===== src/rtl/cra_sbr_stack_if.sv =====
// Bus bundle for the CRA microcode subroutine stack: push/pop controls in, stack status and data out.
interface cra_sbr_stack_if #(
    parameter int unsigned ADR_W = 11,
    parameter int unsigned DEPTH = 16
);
    localparam int unsigned SP_W = $clog2(DEPTH);

    logic              CALL;
    logic              FORCE_1777;
    logic              RET;
    logic [ADR_W-1:0]  PUSH_ADR;
    logic              CLR_ERR;
    logic [SP_W-1:0]   DIAG_IDX;

    logic [ADR_W-1:0]  SBR_RET;
    logic [SP_W-1:0]   SP;
    logic [SP_W:0]     COUNT;
    logic              EMPTY;
    logic              FULL;
    logic              OVF;
    logic              UNF;
    logic [ADR_W-1:0]  DIAG_DATA;
    logic              PAR_ERR;

    modport master (
        output CALL, FORCE_1777, RET, PUSH_ADR, CLR_ERR, DIAG_IDX,
        input  SBR_RET, SP, COUNT, EMPTY, FULL, OVF, UNF, DIAG_DATA, PAR_ERR
    );

    modport slave (
        input  CALL, FORCE_1777, RET, PUSH_ADR, CLR_ERR, DIAG_IDX,
        output SBR_RET, SP, COUNT, EMPTY, FULL, OVF, UNF, DIAG_DATA, PAR_ERR
    );
endinterface


===== src/rtl/cra_sbr_stack.sv =====
// Circular CALL/RETURN stack for the CRAM address path with occupancy and sticky error tracking.
// Optional per-entry odd parity is enabled by defining CRA_SBR_STACK_PARITY_EN.
module cra_sbr_stack #(
    parameter int unsigned ADR_W = 11,
    parameter int unsigned DEPTH = 16
) (
    input logic            clk,
    input logic            RESET_N,
    cra_sbr_stack_if.slave bus
);
    localparam int unsigned SP_W  = $clog2(DEPTH);
    localparam int unsigned CNT_W = SP_W + 1;
`ifdef CRA_SBR_STACK_PARITY_EN
    localparam int unsigned ENT_W = ADR_W + 1;
`else
    localparam int unsigned ENT_W = ADR_W;
`endif

    logic [ENT_W-1:0] mem_q [DEPTH];
    logic [ENT_W-1:0] mem_d [DEPTH];
    logic [SP_W-1:0]  sp_q, sp_d;
    logic [CNT_W-1:0] count_q, count_d;
    logic [ADR_W-1:0] sbr_ret_q, sbr_ret_d;
    logic             empty_q, empty_d;
    logic             full_q, full_d;
    logic             ovf_q, ovf_d;
    logic             unf_q, unf_d;
    logic             par_err_q, par_err_d;

    logic             push;
    logic             pop;
    logic [SP_W-1:0]  sp_dec;
    logic [ENT_W-1:0] rd_ent;
    logic [ENT_W-1:0] wr_ent;

    // Push takes priority; a RET coinciding with a push is dropped.
    always_comb begin
        push      = bus.CALL | bus.FORCE_1777;
        pop       = bus.RET & ~push;
        sp_dec    = sp_q - SP_W'(1);
        rd_ent    = mem_q[sp_dec];
`ifdef CRA_SBR_STACK_PARITY_EN
        wr_ent    = {~^bus.PUSH_ADR, bus.PUSH_ADR};
`else
        wr_ent    = bus.PUSH_ADR;
`endif
        mem_d     = mem_q;
        sp_d      = sp_q;
        count_d   = count_q;
        sbr_ret_d = sbr_ret_q;
        par_err_d = par_err_q;
        ovf_d     = bus.CLR_ERR ? 1'b0 : ovf_q;
        unf_d     = bus.CLR_ERR ? 1'b0 : unf_q;

        if (push) begin
            mem_d[sp_q] = wr_ent;
            sp_d        = sp_q + SP_W'(1);
            if (count_q == CNT_W'(DEPTH)) begin
                ovf_d = 1'b1;
            end else begin
                count_d = count_q + CNT_W'(1);
            end
        end else if (pop) begin
            // Empty pop still moves SP and returns whatever stale entry sits there.
            sbr_ret_d = rd_ent[ADR_W-1:0];
            sp_d      = sp_dec;
`ifdef CRA_SBR_STACK_PARITY_EN
            par_err_d = rd_ent[ADR_W] != (^rd_ent[ADR_W-1:0] ^ 1'b1);
`endif
            if (count_q == CNT_W'(0)) begin
                unf_d = 1'b1;
            end else begin
                count_d = count_q - CNT_W'(1);
            end
        end

        empty_d = (count_d == CNT_W'(0));
        full_d  = (count_d == CNT_W'(DEPTH));
    end

    always_ff @(posedge clk or negedge RESET_N) begin
        if (!RESET_N) begin
            for (int unsigned i = 0; i < DEPTH; i++) begin
                mem_q[i] <= '0;
            end
            sp_q      <= '0;
            count_q   <= '0;
            sbr_ret_q <= '0;
            empty_q   <= 1'b1;
            full_q    <= 1'b0;
            ovf_q     <= 1'b0;
            unf_q     <= 1'b0;
            par_err_q <= 1'b0;
        end else begin
            mem_q     <= mem_d;
            sp_q      <= sp_d;
            count_q   <= count_d;
            sbr_ret_q <= sbr_ret_d;
            empty_q   <= empty_d;
            full_q    <= full_d;
            ovf_q     <= ovf_d;
            unf_q     <= unf_d;
            par_err_q <= par_err_d;
        end
    end

    assign bus.SBR_RET   = sbr_ret_q;
    assign bus.SP        = sp_q;
    assign bus.COUNT     = count_q;
    assign bus.EMPTY     = empty_q;
    assign bus.FULL      = full_q;
    assign bus.OVF       = ovf_q;
    assign bus.UNF       = unf_q;
    assign bus.DIAG_DATA = mem_q[bus.DIAG_IDX][ADR_W-1:0];
`ifdef CRA_SBR_STACK_PARITY_EN
    assign bus.PAR_ERR   = par_err_q;
`else
    assign bus.PAR_ERR   = 1'b0;
`endif
endmodule


===== src/flat_wrapper.sv =====
// flat-port wrapper written by rule: the top's interface ports become plain ports
module cra_sbr_stack_flat 
#(
    parameter int unsigned ADR_W = 11,
    parameter int unsigned DEPTH = 16
)
  (clk, RESET_N, bus_CALL, bus_FORCE_1777, bus_RET, bus_PUSH_ADR, bus_CLR_ERR, bus_DIAG_IDX, bus_SBR_RET, bus_SP, bus_COUNT, bus_EMPTY, bus_FULL, bus_OVF, bus_UNF, bus_DIAG_DATA, bus_PAR_ERR);
  cra_sbr_stack_if #(.ADR_W(ADR_W), .DEPTH(DEPTH)) bus_i ();
  input logic clk;
  input logic RESET_N;
  input wire logic [$bits(bus_i.CALL)-1:0] bus_CALL;
  input wire logic [$bits(bus_i.FORCE_1777)-1:0] bus_FORCE_1777;
  input wire logic [$bits(bus_i.RET)-1:0] bus_RET;
  input wire logic [$bits(bus_i.PUSH_ADR)-1:0] bus_PUSH_ADR;
  input wire logic [$bits(bus_i.CLR_ERR)-1:0] bus_CLR_ERR;
  input wire logic [$bits(bus_i.DIAG_IDX)-1:0] bus_DIAG_IDX;
  output wire logic [$bits(bus_i.SBR_RET)-1:0] bus_SBR_RET;
  output wire logic [$bits(bus_i.SP)-1:0] bus_SP;
  output wire logic [$bits(bus_i.COUNT)-1:0] bus_COUNT;
  output wire logic [$bits(bus_i.EMPTY)-1:0] bus_EMPTY;
  output wire logic [$bits(bus_i.FULL)-1:0] bus_FULL;
  output wire logic [$bits(bus_i.OVF)-1:0] bus_OVF;
  output wire logic [$bits(bus_i.UNF)-1:0] bus_UNF;
  output wire logic [$bits(bus_i.DIAG_DATA)-1:0] bus_DIAG_DATA;
  output wire logic [$bits(bus_i.PAR_ERR)-1:0] bus_PAR_ERR;
  assign bus_i.CALL = bus_CALL;
  assign bus_i.FORCE_1777 = bus_FORCE_1777;
  assign bus_i.RET = bus_RET;
  assign bus_i.PUSH_ADR = bus_PUSH_ADR;
  assign bus_i.CLR_ERR = bus_CLR_ERR;
  assign bus_i.DIAG_IDX = bus_DIAG_IDX;
  assign bus_SBR_RET = bus_i.SBR_RET;
  assign bus_SP = bus_i.SP;
  assign bus_COUNT = bus_i.COUNT;
  assign bus_EMPTY = bus_i.EMPTY;
  assign bus_FULL = bus_i.FULL;
  assign bus_OVF = bus_i.OVF;
  assign bus_UNF = bus_i.UNF;
  assign bus_DIAG_DATA = bus_i.DIAG_DATA;
  assign bus_PAR_ERR = bus_i.PAR_ERR;
  cra_sbr_stack #(.ADR_W(ADR_W), .DEPTH(DEPTH)) u_core (.clk(clk), .RESET_N(RESET_N), .bus(bus_i));
endmodule

===== config.mk =====
export PLATFORM = asap7
export DESIGN_NAME = cra_sbr_stack_flat
export DESIGN_NICKNAME = d
export VERILOG_FILES = /design/src/rtl/cra_sbr_stack_if.sv /design/src/rtl/cra_sbr_stack.sv /design/src/flat_wrapper.sv
export SDC_FILE = /design/constraint.sdc
export NUM_CORES = 1
export LEC_CHECK = 0
export BUFFER_PORTS_ARGS = -buffer_cell BUFx4_ASAP7_75t_R
export CAP_MARGIN = 20
export CORE_MARGIN = 2
export CORE_UTILIZATION = 59
export CORNER = BC
export CTS_BUF_LIST = BUFx8_ASAP7_75t_R
export CTS_CLUSTER_DIAMETER = 20
export CTS_CLUSTER_SIZE = 24
export DETAILED_ROUTE_END_ITERATION = 10
export GPL_TIMING_DRIVEN = 0
export PLACE_DENSITY = 0.79
export SLEW_MARGIN = 10
export SYNTH_ARGS = -nofsm -noshare
export SYNTH_HDL_FRONTEND = slang
export SYNTH_SLANG_ARGS = --single-unit
export TNS_END_PERCENT = 5

===== constraint.sdc =====
# times in ps, capacitances in fF
create_clock -name clk -period 526 [get_ports clk]
set_input_delay 131.5 -clock clk [delete_from_list [all_inputs] [get_ports clk]]
set_output_delay 131.5 -clock clk [all_outputs]
set_load 5 [all_outputs]

Yosys cells after proc, flatten, opt, wreduce, memory -nomap -nowiden

Index checks and enable logic that the tools add are counted.

Flip-flop bits (word level): 200
Bits of input ports: 21
Output and inout bits: 36
Logic and storage cells: 66

Add/sub/neg operators: 4
$lt $le $gt $ge: 4
Eq/ne operators: 2
Muxes and demuxes: 22
Bitwise logic cells: 6
Reduce and logical (&&, ||, !) cells: 5

Operators by type and width:

| kind                  | number |
|---|---|
| $bwmux W176           | 1 |
| $bmux W11 S4          | 2 |
| $mux W11              | 5 |
| $demux W11 S4         | 1 |
| $mux W5               | 4 |
| $ge A5 B5 Y1 const B  | 3 |
| $not A4 Y5            | 3 |
| $eq A5 B5 Y1 const B  | 2 |
| $logic_not A5 Y1      | 2 |
| $mux W4               | 2 |
| $mux W1               | 7 |
| $add A5 B1 Y5 const B | 1 |
| $lt A5 B1 Y1 const B  | 1 |
| $sub A5 B1 Y5 const B | 1 |
| $add A4 B1 Y4 const B | 1 |
| $sub A4 B1 Y4 const B | 1 |
| $reduce_and A2 Y1     | 1 |
| $reduce_bool A2 Y1    | 1 |
| $and A1 B1 Y1         | 1 |
| $logic_and A1 B1 Y1   | 1 |
| $not A1 Y1            | 1 |
| $or A1 B1 Y1          | 1 |

Longest topological paths before layout

Gate-level depths: netlist (run 1).

Word-level depth: 6
Depth in mapped cells: 8
Gate-level depth less buffers: 5

Worst setup path before layout (run 1)

OpenSTA, ideal clock, no wires.

Path kind: input-to-output
Start point: input port bus_DIAG_IDX[0]
End point: output port bus_DIAG_DATA[1]
Arrival: 273.1 ps
Required time: 394.5 ps
Path slack: 121.4 ps
Stages: 8
Path buffers: 3
Cell sequence: BUFx3 BUFx3 BUFx3 NAND2x1 OA211x2 OR3x1 AND3x1 OR2x2

Longest elaborated chain between the ends: 4

Ends and longest elaborated chain:

| element                                     | RTL line             | text |
|---|---|---|
| from (decl)                                 | flat_wrapper.sv:16   | `input wire logic [$bits(bus_i.DIAG_IDX)-1:0] bus_DIAG_IDX;` |
| $not A4 Y5 (not written as such)            | cra_sbr_stack.sv:114 | `assign bus.DIAG_DATA = mem_q[bus.DIAG_IDX][ADR_W-1:0];` |
| $bmux W11 S4                                | cra_sbr_stack.sv:114 |  |
| $mux W11 (not written as such) (2 in a row) | cra_sbr_stack.sv:114 |  |
| to (decl)                                   | flat_wrapper.sv:24   | `output wire logic [$bits(bus_i.DIAG_DATA)-1:0] bus_DIAG_DATA;` |

No other way between the ends. The select of a mux whose other input is x is not followed.

Final worst setup path (run 1)

Start point: input port bus_DIAG_IDX[1]
End point: output port bus_DIAG_DATA[6]

The elaborated chain is that of the path after synthesis.

==> implementation parameters, run 1 <==
Parameter                              Value

Final layout
  Most common library cell in the layout ignoring fill and taps ... NAND2x1_ASAP7_75t_R
  Nets@finish ... ~1,700
  Synth-to-Final Area Change ... 12.9%
  Total of fill cells in the finished design ... about 1,700
  Share of post-route cells with drive strength above 1 ... 33.8%
  Number of antenna diodes ... 0
  Commonest non-fill, non-tap cells in the layout ... 236 x NAND2x1_ASAP7_75t_R, 200 x DFFASRHQNx1_ASAP7_75t_R, 200 x TIEHIx1_ASAP7_75t_R
  Count of placed standard cells in the final layout, fillers left out ... ~1,800

Pwr
  Relative contribution of sequential cells to total power ... between 30% and 40%
  Internal cell power ... about 2.3 mW
  Maximum ir drop on the vdd rail ... between 4 and 5 mV
  Combinational group share of total power ... 54.3%
  Net switching component of the power ... roughly 1.5 mW
  Switch share ... 40.6%
  Total power of the final layout ... between 3 and 4 mW
  Cell Pwr Density ... between 15,000 and 20,000 nW/µm²
  Clock network fraction of design power ... about a tenth
  Leak Pwr ... approximately 110 nW

CTS
  Post-CTS setup buffer count ... 0
  Hold_buf cts ... 0
  CTS buffer count ... 17
  Htree depth ... 4
  Maximum clock insertion buffer count ... 2
  Clock transition at the registers of the reported paths ... about 16 ps
  Post-CTS resize count ... 0
  Clock sinks ... 200
  Library cell used as clock root buffer ... BUFx8_ASAP7_75t_R
  CTS tree ... built
  Latest clock arrival within the worst-skew pair ... around 53 ps

Timing
  Hold Fails Final Rpt ... 0
  Count of endpoints failing setup in the final report ... 0
  Relative slew margins ... between 60 and 70%
  Min cycle time layout ... ~460 ps
  Final number of max-transition violations ... 0
  Max Clk Rate ... ~2200 MHz
  Final worst-path cycle share ... approximately 88%
  Worst-case clock skew ... around 5.1 ps
  RSZ-0062 raised after global routing ... no
  Setup TNS Final ... 0 ps
  Smallest hold slack ... 39.2 ps
  Slew of the pin with the lowest slew margin ... about 130 ps

Synthesis
  Post-synth design cell area ... roughly 180 µm²
  Area share of the largest cell type after synthesis ... slightly above 40%
  Seq cells post-synth ... 200
  Portion of the post-synthesis area used by sequential elements ... between 40% and 50%
  Top cells by area in the synthesized netlist ... DFFASRHQNx1_ASAP7_75t_R 41%, NAND2x1_ASAP7_75t_R 11%, OA211x2_ASAP7_75t_R 8.0%
  Syn Inst Count ... 1,387
  Unique masters post-synth ... 35
  Cell type with the largest total area after synthesis ... DFFASRHQNx1_ASAP7_75t_R
  Warning count from the yosys run ... 1
  Syn Area/Cell ... between 0.1 and 0.15 µm²

Routing
  DRC violations left ... 0
  Length of routed wiring on M2 ... around 1.7 mm
  Routed len/inst ... approximately 3 µm
  Highest routed metal layer ... M7
  M3 layer wire length in the routed design ... 2.44 mm
  M4 wire length ... 1.10 mm
  Avg Vias per Cell ... 8.30
  ANT nets after route ... 0
  Total vias in the final route ... 15,000
  Number of DRC violations after detailed-routing iteration 0 ... 530
  Total wirelength of the detailed-routed design ... around 5.4 mm
  First-pass detailed-route iteration total ... 4

Worst setup path
  Worst reg2reg setup slack ... 287 ps
  Count of buffer and inverter cells on the critical path ... 4
  CP top delay family ... buffers and inverters
  Crit path capture type ... output port
  Critical path required time ... 395 ps
  Critical setup path kind ... input pin to output port
  Critical R2R Launch ... u_core.bus.SP[0]
  Most used cell, CP ... BUFx4_ASAP7_75t_R
  Setup crit start kind ... input pin
  Slowest CP cell ... OA211x2_ASAP7_75t_R
  Number of cells traversed by the worst register-to-register path ... 6
  Arrival time at the worst endpoint ... ~330 ps
  Largest driver fanout on the critical path ... 10
  Crit-path max cell delay ... 33 ps
  Crit-path cells ... BUFx4, INVx1, BUFx2, OA211x2, OR3x1, AND3x1, OR2x2, BUFx4
  Endpoint of the lowest-slack register-to-register path ... u_core.bus.SBR_RET[5]

Floorplan
  Number of rows in the core area ... between 60 and 70
  Y dimension of the die ... 21.6 µm
  Area of the core region ... 303 µm²
  Die boundary width ... 21.6 µm
  Total Die Area ... between 400 and 500 µm²
  Starting density of the core ... 60.4%
  Boundary pin count ... 57

Worst hold path
  Count of cells along the worst hold path ... 1
  Hold Crit Endpoint ... u_core.bus.OVF
  Worst min-delay path startpoint ... u_core.bus.OVF
  Hold WC Path Type ... flop to flop

Place
  Port Buffers ... 53
  Cell count after placement ... between 1,500 and 2,000
  Half-perimeter wire length of the detailed placement result ... around 4 mm
  Weighted congestion at the end of routability-driven global placement ... approximately 0.65

Run
  Maxcap violations ... 0

GRT
  First-pass GRT wire length ... 7.76 mm
  GR Overflow Total ... 0
  Via count of the first global-routing pass ... 12,700
  All-layer global routing usage ... approximately 14%
  Pin count of the biggest net entering global routing ... 60

Outcome
  Run status ... complete, no violations
-- state kept, by name, summed over array words and instances, names as in the netlist --
signal              flops
u_core.bus.FULL         1
u_core.bus.EMPTY        1
u_core.bus.SBR_RET     11
u_core.bus.OVF          1
u_core.bus.UNF          1
u_core.mem_q          176
u_core.bus.COUNT        5
u_core.bus.SP           4
-- logic make-up (layout without fill, tap and decap cells) --
group	after synthesis	count (layout)	share of synthesized area (%)
AND/OR/NAND/NOR	504	504	24.3
other	2	201	0.0478
XOR/XNOR	7	7	0.613
flip-flops	200	200	41.4
buffers and inverters	254	342	8.52
AO/OA/AOI/OAI	420	420	25.1
-- final cells by class --
class	instances	area, µm²	share of cell area, %
clock buffer	17	2.97	1.44
clock inverter	15	1.87	0.902
sequential	200	75.8	36.7
buffer	124	9.90	4.79
timing repair buffer	56	6.39	3.09
inverter	130	5.70	2.76
tap	128	3.73	1.80
multi-input combinational	931	91.6	44.3
tie	201	8.79	4.25
-- metal layers --
layer,vias up,global-route usage [%]
M7,-,0.171
M6,2,0
M5,11,3.35
M4,179,7.26
M3,1584,25.9
M2,8144,31.5
M1,5041,-
-- Yosys cell counts --
| master | number |
|---|---|
| AOI22x1_ASAP7_75t_R | 1 |
| TIEHIx1_ASAP7_75t_R | 1 |
| AND4x1_ASAP7_75t_R | 5 |
| OA211x2_ASAP7_75t_R | 126 |
| AO32x1_ASAP7_75t_R | 11 |
| AO221x1_ASAP7_75t_R | 11 |
| INVx1_ASAP7_75t_R | 129 |
| XNOR2x2_ASAP7_75t_R | 6 |
| NOR2x1_ASAP7_75t_R | 70 |
| OR5x1_ASAP7_75t_R | 4 |
| AND2x4_ASAP7_75t_R | 1 |
| AND3x1_ASAP7_75t_R | 38 |
| OR3x1_ASAP7_75t_R | 62 |
| DFFASRHQNx1_ASAP7_75t_R | 200 |
| NAND2x1_ASAP7_75t_R | 236 |
| AO21x1_ASAP7_75t_R | 104 |
| OR4x1_ASAP7_75t_R | 3 |
| AOI21x1_ASAP7_75t_R | 3 |
| INVx2_ASAP7_75t_R | 1 |
| OR3x2_ASAP7_75t_R | 4 |
| OAI21x1_ASAP7_75t_R | 16 |
| AND4x2_ASAP7_75t_R | 3 |
| AOI211x1_ASAP7_75t_R | 11 |
| OA21x2_ASAP7_75t_R | 122 |
| AOI221x1_ASAP7_75t_R | 1 |
| TIELOx1_ASAP7_75t_R | 1 |
| BUFx3_ASAP7_75t_R | 34 |
| OR2x2_ASAP7_75t_R | 26 |
| OAI22x1_ASAP7_75t_R | 2 |
| XOR2x2_ASAP7_75t_R | 1 |
| OA22x2_ASAP7_75t_R | 1 |
| BUFx6f_ASAP7_75t_R | 5 |
| OA222x2_ASAP7_75t_R | 11 |
| AND2x2_ASAP7_75t_R | 52 |
| BUFx2_ASAP7_75t_R | 85 |
-- power groups by stage --
stage	sequential [mW]	combinational (mW)	clock, mW
floorplan	1.28	1.71	0
global placement	1.34	2.00	0
detailed placement	1.34	2.02	0
CTS	1.33	2.03	0.396
global route	1.35	2.12	0.414
finish	1.34	2.06	0.398
-- worst max-delay path by stage --
stage / start / endpoint / slack (ps) / cells after the start
after floorplan: bus_DIAG_IDX[0] / bus_DIAG_DATA[1] / 121 / 8
after global placement: bus_DIAG_IDX[1] / bus_DIAG_DATA[5] / 72 / 8
after detailed placement: bus_DIAG_IDX[1] / bus_DIAG_DATA[6] / 71 / 8
after CTS: bus_DIAG_IDX[1] / bus_DIAG_DATA[6] / 70 / 8
after global routing: bus_DIAG_IDX[1] / bus_DIAG_DATA[6] / 63 / 8
final: bus_DIAG_IDX[1] / bus_DIAG_DATA[6] / 63 / 8
-- stage by stage --
stage               worst slack, ps  area (µm²)  util, %
floorplan                       121         192        -
global placement               71.8         201     66.3
detailed placement             71.0         202     66.6
CTS                            70.2         207     68.2
global route                   63.1         207     68.2
finish                         63.2         207     68.2
-- worst register-to-register path, stage delays in order (launching register included) --
cell and delay (ps):
DFFASRHQNx1_ASAP7_75t_R 62, INVx1_ASAP7_75t_R 36, AND2x2_ASAP7_75t_R 27, BUFx2_ASAP7_75t_R 22, AO221x1_ASAP7_75t_R 32, AOI211x1_ASAP7_75t_R 19, OA222x2_ASAP7_75t_R 27
(Power assumes the default switching activity.)
==> inputs of run 2 (changes only) <==
- CORE_UTILIZATION: 59 -> 40
- PLACE_DENSITY: 0.79 -> not set
==> run 2 against run 1 <==
Compared with the run above:
- die area increased by 38%
- clock power decreased by 3%
- sequential share of layout area about the same
- flip-flop and latch count unchanged
- global-route usage decreased by 3.1 points
- hold slack got worse by 1.2 ps
- final cell count increased by 1.4%
- sequential power about the same
==> implementation parameters, run 2 (same netlist as run 1, synthesis figures left out) <==
Parameter                              Value

Worst setup path
  Crit-path max cell delay ... 31 ps (was 33 ps)
  Critical setup path kind ... input pin to output port (unchanged)
  Number of cells traversed by the worst register-to-register path ... 7 (was 6)
  Most used cell, CP ... BUFx4_ASAP7_75t_R (unchanged)
  Crit-path cells ... BUFx4, INVx1, BUFx2, OA211x2, OR3x1, AND3x1, OR2x2, BUFx4 (unchanged)
  Critical path required time ... 395 ps (about the same)
  Arrival time at the worst endpoint ... 329 ps (was 331 ps)
  Largest driver fanout on the critical path ... 10 (unchanged)
  Crit path capture type ... output port (unchanged)
  Slowest CP cell ... OA211x2_ASAP7_75t_R (unchanged)
  Setup crit start kind ... input pin (unchanged)

Pwr
  Cell Pwr Density ... 18,500 nW/µm² (was 18,300 nW/µm²)
  Maximum ir drop on the vdd rail ... 5.40 mV (was 4.96 mV)
  Leak Pwr ... 108 nW (was 109 nW)

Final layout
  Area taken by multi-input logic gates ... 91.6 µm² (unchanged)
  Number of antenna diodes ... 0 (unchanged)
  Synth-to-Final Area Change ... 12.8% (was 12.9%)
  Share of post-route cells with drive strength above 1 ... 33.6% (was 33.8%)
  Nets@finish ... 1,681 (was 1,682)
  Utilization of the core after routing ... 46.0% (was 68.2%)
  Flip-flop count of the largest register, all copies and words added ... 176 (unchanged)
  Top reg by flops ... u_core.mem_q (unchanged)
  Final instance area ... 207 µm² (about the same)
  FF+latch area ... 75.8 µm² (unchanged)
  Commonest non-fill, non-tap cells in the layout ... 236 x NAND2x1_ASAP7_75t_R, 200 x DFFASRHQNx1_ASAP7_75t_R, 200 x TIEHIx1_ASAP7_75t_R (unchanged)
  Total of fill cells in the finished design ... 2,415 (was 1,703)
  Most common library cell in the layout ignoring fill and taps ... NAND2x1_ASAP7_75t_R (unchanged)

Timing
  Count of endpoints failing setup in the final report ... 0 (unchanged)
  Setup TNS Final ... 0 ps (unchanged)
  Hold Fails Final Rpt ... 0 (unchanged)
  RSZ-0062 raised after global routing ... no (unchanged)
  Relative slew margins ... 53.2% (was 60.8%)
  Max Clk Rate ... 2170 MHz (was 2160 MHz)
  Worst-case clock skew ... 4.97 ps (was 5.06 ps)
  Final worst-path cycle share ... 87.5% (was 88.0%)
  Final number of max-transition violations ... 0 (unchanged)
  Min cycle time layout ... 460 ps (was 463 ps)
  Slew of the pin with the lowest slew margin ... 150 ps (was 125 ps)

Routing
  Highest routed metal layer ... M6 (was M7)
  Avg Vias per Cell ... 7.96 (was 8.30)
  DRC violations left ... 0 (unchanged)
  Length of routed wiring on M2 ... 2.17 mm (was 1.65 mm)
  ANT nets after route ... 0 (unchanged)
  Number of DRC violations after detailed-routing iteration 0 ... 446 (was 530)
  Routed len/inst ... 3.21 µm (was 2.99 µm)
  M4 wire length ... 763 µm (was 1.10 mm)
  M3 layer wire length in the routed design ... 2.80 mm (was 2.44 mm)
  Total vias in the final route ... 14,600 (was 15,000)
  Total wirelength of the detailed-routed design ... 5.86 mm (was 5.39 mm)
  First-pass detailed-route iteration total ... 4 (unchanged)

Floorplan
  Y dimension of the die ... 25.4 µm (was 21.6 µm)
  Total Die Area ... 645 µm² (was 467 µm²)
  Number of rows in the core area ... 78 (was 64)
  Boundary pin count ... 57 (unchanged)
  Starting density of the core ... 40.8% (was 60.4%)
  Area of the core region ... 449 µm² (was 303 µm²)
  Die boundary width ... 25.4 µm (was 21.6 µm)

GRT
  Via count of the first global-routing pass ... 12,400 (was 12,700)
  GR Overflow Total ... 0 (unchanged)
  All-layer global routing usage ... 10.7% (was 13.8%)
  First-pass GRT wire length ... 8.25 mm (was 7.76 mm)
  Pin count of the biggest net entering global routing ... 80 (was 60)

Place
  Total placed instance area ... 202 µm² (about the same)
  Port Buffers ... 53 (unchanged)
  Weighted congestion at the end of routability-driven global placement ... 0.642 (was 0.651)
  Half-perimeter wire length of the detailed placement result ... 4.38 mm (was 3.89 mm)

CTS
  Hold_buf cts ... 0 (unchanged)
  Htree depth ... 4 (unchanged)
  Clock transition at the registers of the reported paths ... 15 ps (was 16 ps)
  CTS buffer count ... 17 (unchanged)
  Latest clock arrival within the worst-skew pair ... 54 ps (was 53 ps)
  Post-CTS resize count ... 0 (unchanged)
  Post-CTS setup buffer count ... 0 (unchanged)
  Maximum clock insertion buffer count ... 2 (unchanged)
  CTS tree ... built (unchanged)
  Library cell used as clock root buffer ... BUFx8_ASAP7_75t_R (unchanged)
  Clock sinks ... 200 (unchanged)

Worst hold path
  Count of cells along the worst hold path ... 1 (unchanged)
  Hold WC Path Type ... flop to flop (unchanged)

Run
  Maxcap violations ... 0 (unchanged)

Outcome
  Run status ... complete, no violations (unchanged)
run 2: changes by cell type in the layout (fill, tap and decap cells not counted):
cell / change
BUFx8_ASAP7_75t_R: +2
CKINVDCx5p33_ASAP7_75t_R: -1
CKINVDCx6p67_ASAP7_75t_R: -1
INVx3_ASAP7_75t_R: +3
INVx5_ASAP7_75t_R: -3
INVx1_ASAP7_75t_R: +1
INVx4_ASAP7_75t_R: -3
BUFx16f_ASAP7_75t_R: -1
run 2: routing by layer:
layer | vias up | GRT usage, %
M1 | 5037 | -
M2 | 8317 | 24.9
M3 | 1114 | 21.1
M4 | 80 | 4.19
M5 | 3 | 2.00
M6 | 0 | 0
M7 | - | 0
run 2: where the power goes:
part           internal [mW]  switching [mW]  total [mW]
Sequential              1.01           0.352        1.36
Combinational           1.08           0.986        2.07
Clock                  0.175           0.213       0.388
Total                   2.26            1.55        3.81
run 2: final cells by class:
cell class / count / area share, %
clock buffers: 19 / 1.61
inverters: 130 / 2.76
well taps: 156 / 2.20
repair buffers: 55 / 2.93
plain buffers: 124 / 4.79
clock inverters: 11 / 0.430
flip-flops and latches: 200 / 36.7
tie cells: 201 / 4.25
multi-input cells: 931 / 44.3
run 2: final timing paths:
check | slack [ps] | end | startpoint
worst min-delay path | 38 | u_core.bus.OVF | u_core.bus.OVF
worst min register to register | 38 | u_core.bus.OVF | u_core.bus.OVF
min in group asynchronous | 82 | u_core.mem_q[28] | RESET_N
max in group asynchronous | 322 | u_core.mem_q[168] | RESET_N
worst max register to register | 284 | u_core.mem_q[64] | u_core.bus.SP[2]
worst max-delay path | 66 | bus_DIAG_DATA[7] | bus_DIAG_IDX[1]
run 2: per-stage QoR:
step	setup WS [ps]	std cells	total power [mW]	hold WS [ps]
floorplan	121	1586	3.00	36.0
global placement	75.0	1795	3.40	37.4
detailed placement	75.4	1797	3.41	37.8
CTS	75.2	1827	3.80	38.0
global route	66.1	1827	3.92	39.3
finish	65.8	1827	3.81	38.0
run 2: critical path, delay by kind of cell:
| family | cells | cell delay [ps] |
|---|---|---|
| buf+inv | 4 | 94 |
| simple gates | 3 | 64 |
| compound gates | 1 | 31 |
==> inputs of run 3 (changes only) <==
- ABC_AREA: not set -> 1
- PLACE_DENSITY_LB_ADDON: not set -> 0.05
==> run 3 against run 2 <==
Compared with the run above:
- sequential power down 23%
- critical path type unchanged
- register-to-register slack better by 5 ps
- power decreased by 10%
- core utilization shrank 0.35 points
==> implementation parameters, run 3 <==
Parameter                              Value

Outcome
  Run status ... complete, no violations (unchanged)

Floorplan
  Boundary pin count ... 57 (unchanged)
  Die boundary width ... 25.8 µm (was 25.4 µm)
  Area of the core region ... 469 µm² (was 449 µm²)
  Starting density of the core ... 40.5% (was 40.8%)
  Y dimension of the die ... 25.8 µm (was 25.4 µm)
  Number of rows in the core area ... 80 (was 78)
  Total Die Area ... 666 µm² (was 645 µm²)

Final layout
  Synth-to-Final Area Change ... 12.6% (was 12.8%)
  Top reg by flops ... u_core.mem_q (unchanged)
  Nets@finish ... 1,784 (was 1,681)
  Most common library cell in the layout ignoring fill and taps ... AO21x1_ASAP7_75t_R (was NAND2x1_ASAP7_75t_R)
  Commonest non-fill, non-tap cells in the layout ... 347 x AO21x1_ASAP7_75t_R, 228 x NOR2x1_ASAP7_75t_R, 227 x INVx1_ASAP7_75t_R (was 236 x NAND2x1_ASAP7_75t_R, 200 x DFFASRHQNx1_ASAP7_75t_R, 200 x TIEHIx1_ASAP7_75t_R)
  Number of antenna diodes ... 0 (unchanged)
  Flip-flop count of the largest register, all copies and words added ... 176 (unchanged)
  Share of post-route cells with drive strength above 1 ... 14.9% (was 33.6%)
  Final instance area ... 214 µm² (was 207 µm²)
  Count of placed standard cells in the final layout, fillers left out ... 1,935 (was 1,827)
  Total of fill cells in the finished design ... 2,588 (was 2,415)

GRT
  M3 track demand over resource ... 23.4% (was 21.1%)
  All-layer global routing usage ... 11.4% (was 10.7%)
  Routing layer with the top usage in global route ... M2 (unchanged)
  Via count of the first global-routing pass ... 12,700 (was 12,400)
  Pin count of the biggest net entering global routing ... 71 (was 80)
  M4 usage in global routing ... 3.71% (was 4.19%)
  First-pass GRT wire length ... 8.79 mm (was 8.25 mm)
  Fraction of M2 tracks used by global routing ... 25.7% (was 24.9%)
  GR Overflow Total ... 0 (unchanged)

Synthesis
  Post-synthesis simple-gate area fraction ... 20.8% (was 24.3%)
  Syn Inst Count ... 1,489 (was 1,387)
  Most instantiated library cell after synthesis ... AO21x1_ASAP7_75t_R (was NAND2x1_ASAP7_75t_R)
  Warning count from the yosys run ... 1 (unchanged)
  Ys async rst share ... 100% (unchanged)
  Top cells by area in the synthesized netlist ... DFFASRHQNx1_ASAP7_75t_R 40%, AO21x1_ASAP7_75t_R 16%, NOR2x1_ASAP7_75t_R 10% (was DFFASRHQNx1_ASAP7_75t_R 41%, NAND2x1_ASAP7_75t_R 11%, OA211x2_ASAP7_75t_R 8.0%)
  Most common library cells after synthesis ... 347 x AO21x1_ASAP7_75t_R, 228 x NOR2x1_ASAP7_75t_R, 224 x INVx1_ASAP7_75t_R (was 236 x NAND2x1_ASAP7_75t_R, 200 x DFFASRHQNx1_ASAP7_75t_R, 129 x INVx1_ASAP7_75t_R)
  Most instantiated flip-flop cell in the synthesis netlist ... DFFASRHQNx1_ASAP7_75t_R (unchanged)
  Area share of the largest cell type after synthesis ... 39.9% (was 41.4%)
  Portion of the post-synthesis area used by sequential elements ... 39.9% (was 41.4%)
  Area fraction in compound gates after synthesis ... 29.1% (was 25.1%)
  Unique masters post-synth ... 30 (was 35)
  Combinational family with the most area after synthesis ... compound AO/OA/AOI/OAI gates (unchanged)
  Post-synth design cell area ... 190 µm² (was 183 µm²)
  Syn Area/Cell ... 0.128 µm² (was 0.132 µm²)
  Adder-cell share of the synthesized area ... 0% (unchanged)
  Seq cells post-synth ... 200 (unchanged)
  Xor/xnor cell area share of the yosys netlist ... 0.337% (was 0.613%)
  Cell type with the largest total area after synthesis ... DFFASRHQNx1_ASAP7_75t_R (unchanged)

Timing
  Min cycle time layout ... 474 ps (was 460 ps)
  Setup TNS Final ... 0 ps (unchanged)
  Worst-case clock skew ... 4.91 ps (was 4.97 ps)
  Final worst-path cycle share ... 90.1% (was 87.5%)
  Max Clk Rate ... 2110 MHz (was 2170 MHz)
  Slew of the pin with the lowest slew margin ... 152 ps (was 150 ps)
  Relative slew margins ... 52.5% (was 53.2%)
  Count of endpoints failing setup in the final report ... 0 (unchanged)
  Hold Fails Final Rpt ... 0 (unchanged)
  Final number of max-transition violations ... 0 (unchanged)
  RSZ-0062 raised after global routing ... no (unchanged)

Worst setup path
  Critical path required time ... 395 ps (about the same)
  Largest driver fanout on the critical path ... 10 (unchanged)
  Crit-path cells ... BUFx2, INVx1, BUFx2, AO21x1, AO21x1, NAND2x1, NOR2x1, OAI22x1, BUFx4 (was BUFx4, INVx1, BUFx2, OA211x2, OR3x1, AND3x1, OR2x2, BUFx4)
  Crit-path max cell delay ... 38 ps (was 31 ps)
  Critical setup path kind ... input pin to output port (unchanged)
  Arrival time at the worst endpoint ... 343 ps (was 329 ps)
  Slowest CP cell ... BUFx2_ASAP7_75t_R (was OA211x2_ASAP7_75t_R)
  Crit path capture type ... output port (unchanged)
  Endpoint of the lowest-slack register-to-register path ... u_core.bus.SBR_RET[6] (was u_core.mem_q[64])
  Worst reg2reg setup slack ... 288 ps (was 284 ps)
  Setup crit start kind ... input pin (unchanged)
  Critical R2R Launch ... u_core.bus.SP[2] (unchanged)
  Number of cells traversed by the worst register-to-register path ... 7 (unchanged)

Worst hold path
  Count of cells along the worst hold path ... 1 (unchanged)
  Worst min-delay path startpoint ... u_core.bus.UNF (was u_core.bus.OVF)
  Hold WC Path Type ... flop to flop (unchanged)
  Hold Crit Endpoint ... u_core.bus.UNF (was u_core.bus.OVF)

Routing
  First-pass detailed-route iteration total ... 5 (was 4)
  Total wirelength of the detailed-routed design ... 6.38 mm (was 5.86 mm)
  DRC violations left ... 0 (unchanged)
  Total vias in the final route ... 14,900 (was 14,600)
  Avg Vias per Cell ... 7.68 (was 7.96)
  Number of DRC violations after detailed-routing iteration 0 ... 306 (was 446)
  Length of routed wiring on M2 ... 2.37 mm (was 2.17 mm)
  Routed len/inst ... 3.30 µm (was 3.21 µm)
  M4 wire length ... 680 µm (was 763 µm)
  ANT nets after route ... 0 (unchanged)
  M3 layer wire length in the routed design ... 3.18 mm (was 2.80 mm)

Place
  Cell count after placement ... 1,904 (was 1,797)
  Total placed instance area ... 210 µm² (was 202 µm²)
  Port Buffers ... 53 (unchanged)
  Half-perimeter wire length of the detailed placement result ... 4.63 mm (was 4.38 mm)
  Weighted congestion at the end of routability-driven global placement ... 0.639 (was 0.642)

Pwr
  Leak Pwr ... 97.9 nW (was 108 nW)
  Cell Pwr Density ... 16,000 nW/µm² (was 18,500 nW/µm²)
  Maximum ir drop on the vdd rail ... 5.30 mV (was 5.40 mV)

Run
  Maxcap violations ... 0 (unchanged)

CTS
  Hold_buf cts ... 0 (unchanged)
  Maximum clock insertion buffer count ... 2 (unchanged)
  Clock transition at the registers of the reported paths ... 16 ps (was 15 ps)
  Htree depth ... 4 (unchanged)
  Post-CTS setup buffer count ... 0 (unchanged)
  Library cell used as clock root buffer ... BUFx8_ASAP7_75t_R (unchanged)
  CTS buffer count ... 17 (unchanged)
  CTS tree ... built (unchanged)
  Latest clock arrival within the worst-skew pair ... 56 ps (was 54 ps)
  Clock sinks ... 200 (unchanged)
  Post-CTS resize count ... 0 (unchanged)
[run 3: cell types whose count changed after synthesis, sizes merged, moves of 31 or more]
cell / change
OA211: -126
AND2: -31
NAND2: -155
OA21: -99
AOI22: +65
AO21: +243
NOR2: +163
AOI21: +63
OR3: -66
NAND3: +45
INV: +99
[run 3: how the worst max path moves through the flow]
| stage | startpoint | endpoint | slack, ps |
|---|---|---|---|
| 5_1_grt | bus_DIAG_IDX[1] | bus_DIAG_DATA[1] | 52 |
| 2_1_floorplan | bus_DIAG_IDX[1] | bus_DIAG_DATA[10] | 123 |
| 6_report | bus_DIAG_IDX[1] | bus_DIAG_DATA[1] | 52 |
| 4_1_cts | bus_DIAG_IDX[1] | bus_DIAG_DATA[1] | 60 |
| 3_3_place_gp | bus_DIAG_IDX[1] | bus_DIAG_DATA[1] | 59 |
| 3_5_place_dp | bus_DIAG_IDX[1] | bus_DIAG_DATA[1] | 60 |
[run 3: cell type report]
| cell class | instances | area (µm²) | share of cell area (%) |
|---|---|---|---|
| plain buffers | 112 | 8.73 | 4.08 |
| clock buffers | 20 | 3.50 | 1.63 |
| clock inverters | 11 | 0.700 | 0.327 |
| inverters | 229 | 10.1 | 4.73 |
| multi-input cells | 946 | 95.4 | 44.5 |
| flip-flops and latches | 200 | 75.8 | 35.4 |
| well taps | 160 | 4.67 | 2.18 |
| tie cells | 201 | 8.79 | 4.11 |
| repair buffers | 56 | 6.39 | 2.98 |
[run 3: cell families (layout without fill, tap and decap cells)]
logic type             Yosys count  after routing
buffers and inverters          341            428
AND/OR/NAND/NOR                397            397
AO/OA/AOI/OAI                  545            545
XOR/XNOR                         4              4
flip-flops                     200            200
other                            2            201
[run 3: worst max-delay path: cells and delay by family]
kind	cells	cell delay, ps
and+or+nand+nor	2	25
buffers and inverters	4	119
AOI/OAI and AO/OA	3	56
[run 3: per-stage QoR]
stage / power, mW / hold WS [ps] / utilization, % / setup WS [ps]
after global placement: 3.03 / 38.3 / 44.6 / 58.6
after global routing: 3.53 / 40.2 / 45.7 / 52.2
after floorplan: 2.65 / 37.0 / - / 123
after detailed placement: 3.03 / 38.4 / 44.8 / 59.6
final: 3.43 / 38.7 / 45.7 / 51.8
after CTS: 3.42 / 39.0 / 45.7 / 59.9
[run 3: power breakdown]
group          internal (mW)  switching, mW
clock network          0.180          0.211
logic                  0.700           1.28
registers              0.904          0.148
[run 3: metal layers]
metal	up-vias	share of wire, %
M2	8541	37
M7	-	0
M4	101	11
M6	0	0.016
M3	1045	50
M5	2	2.4
M1	5166	-
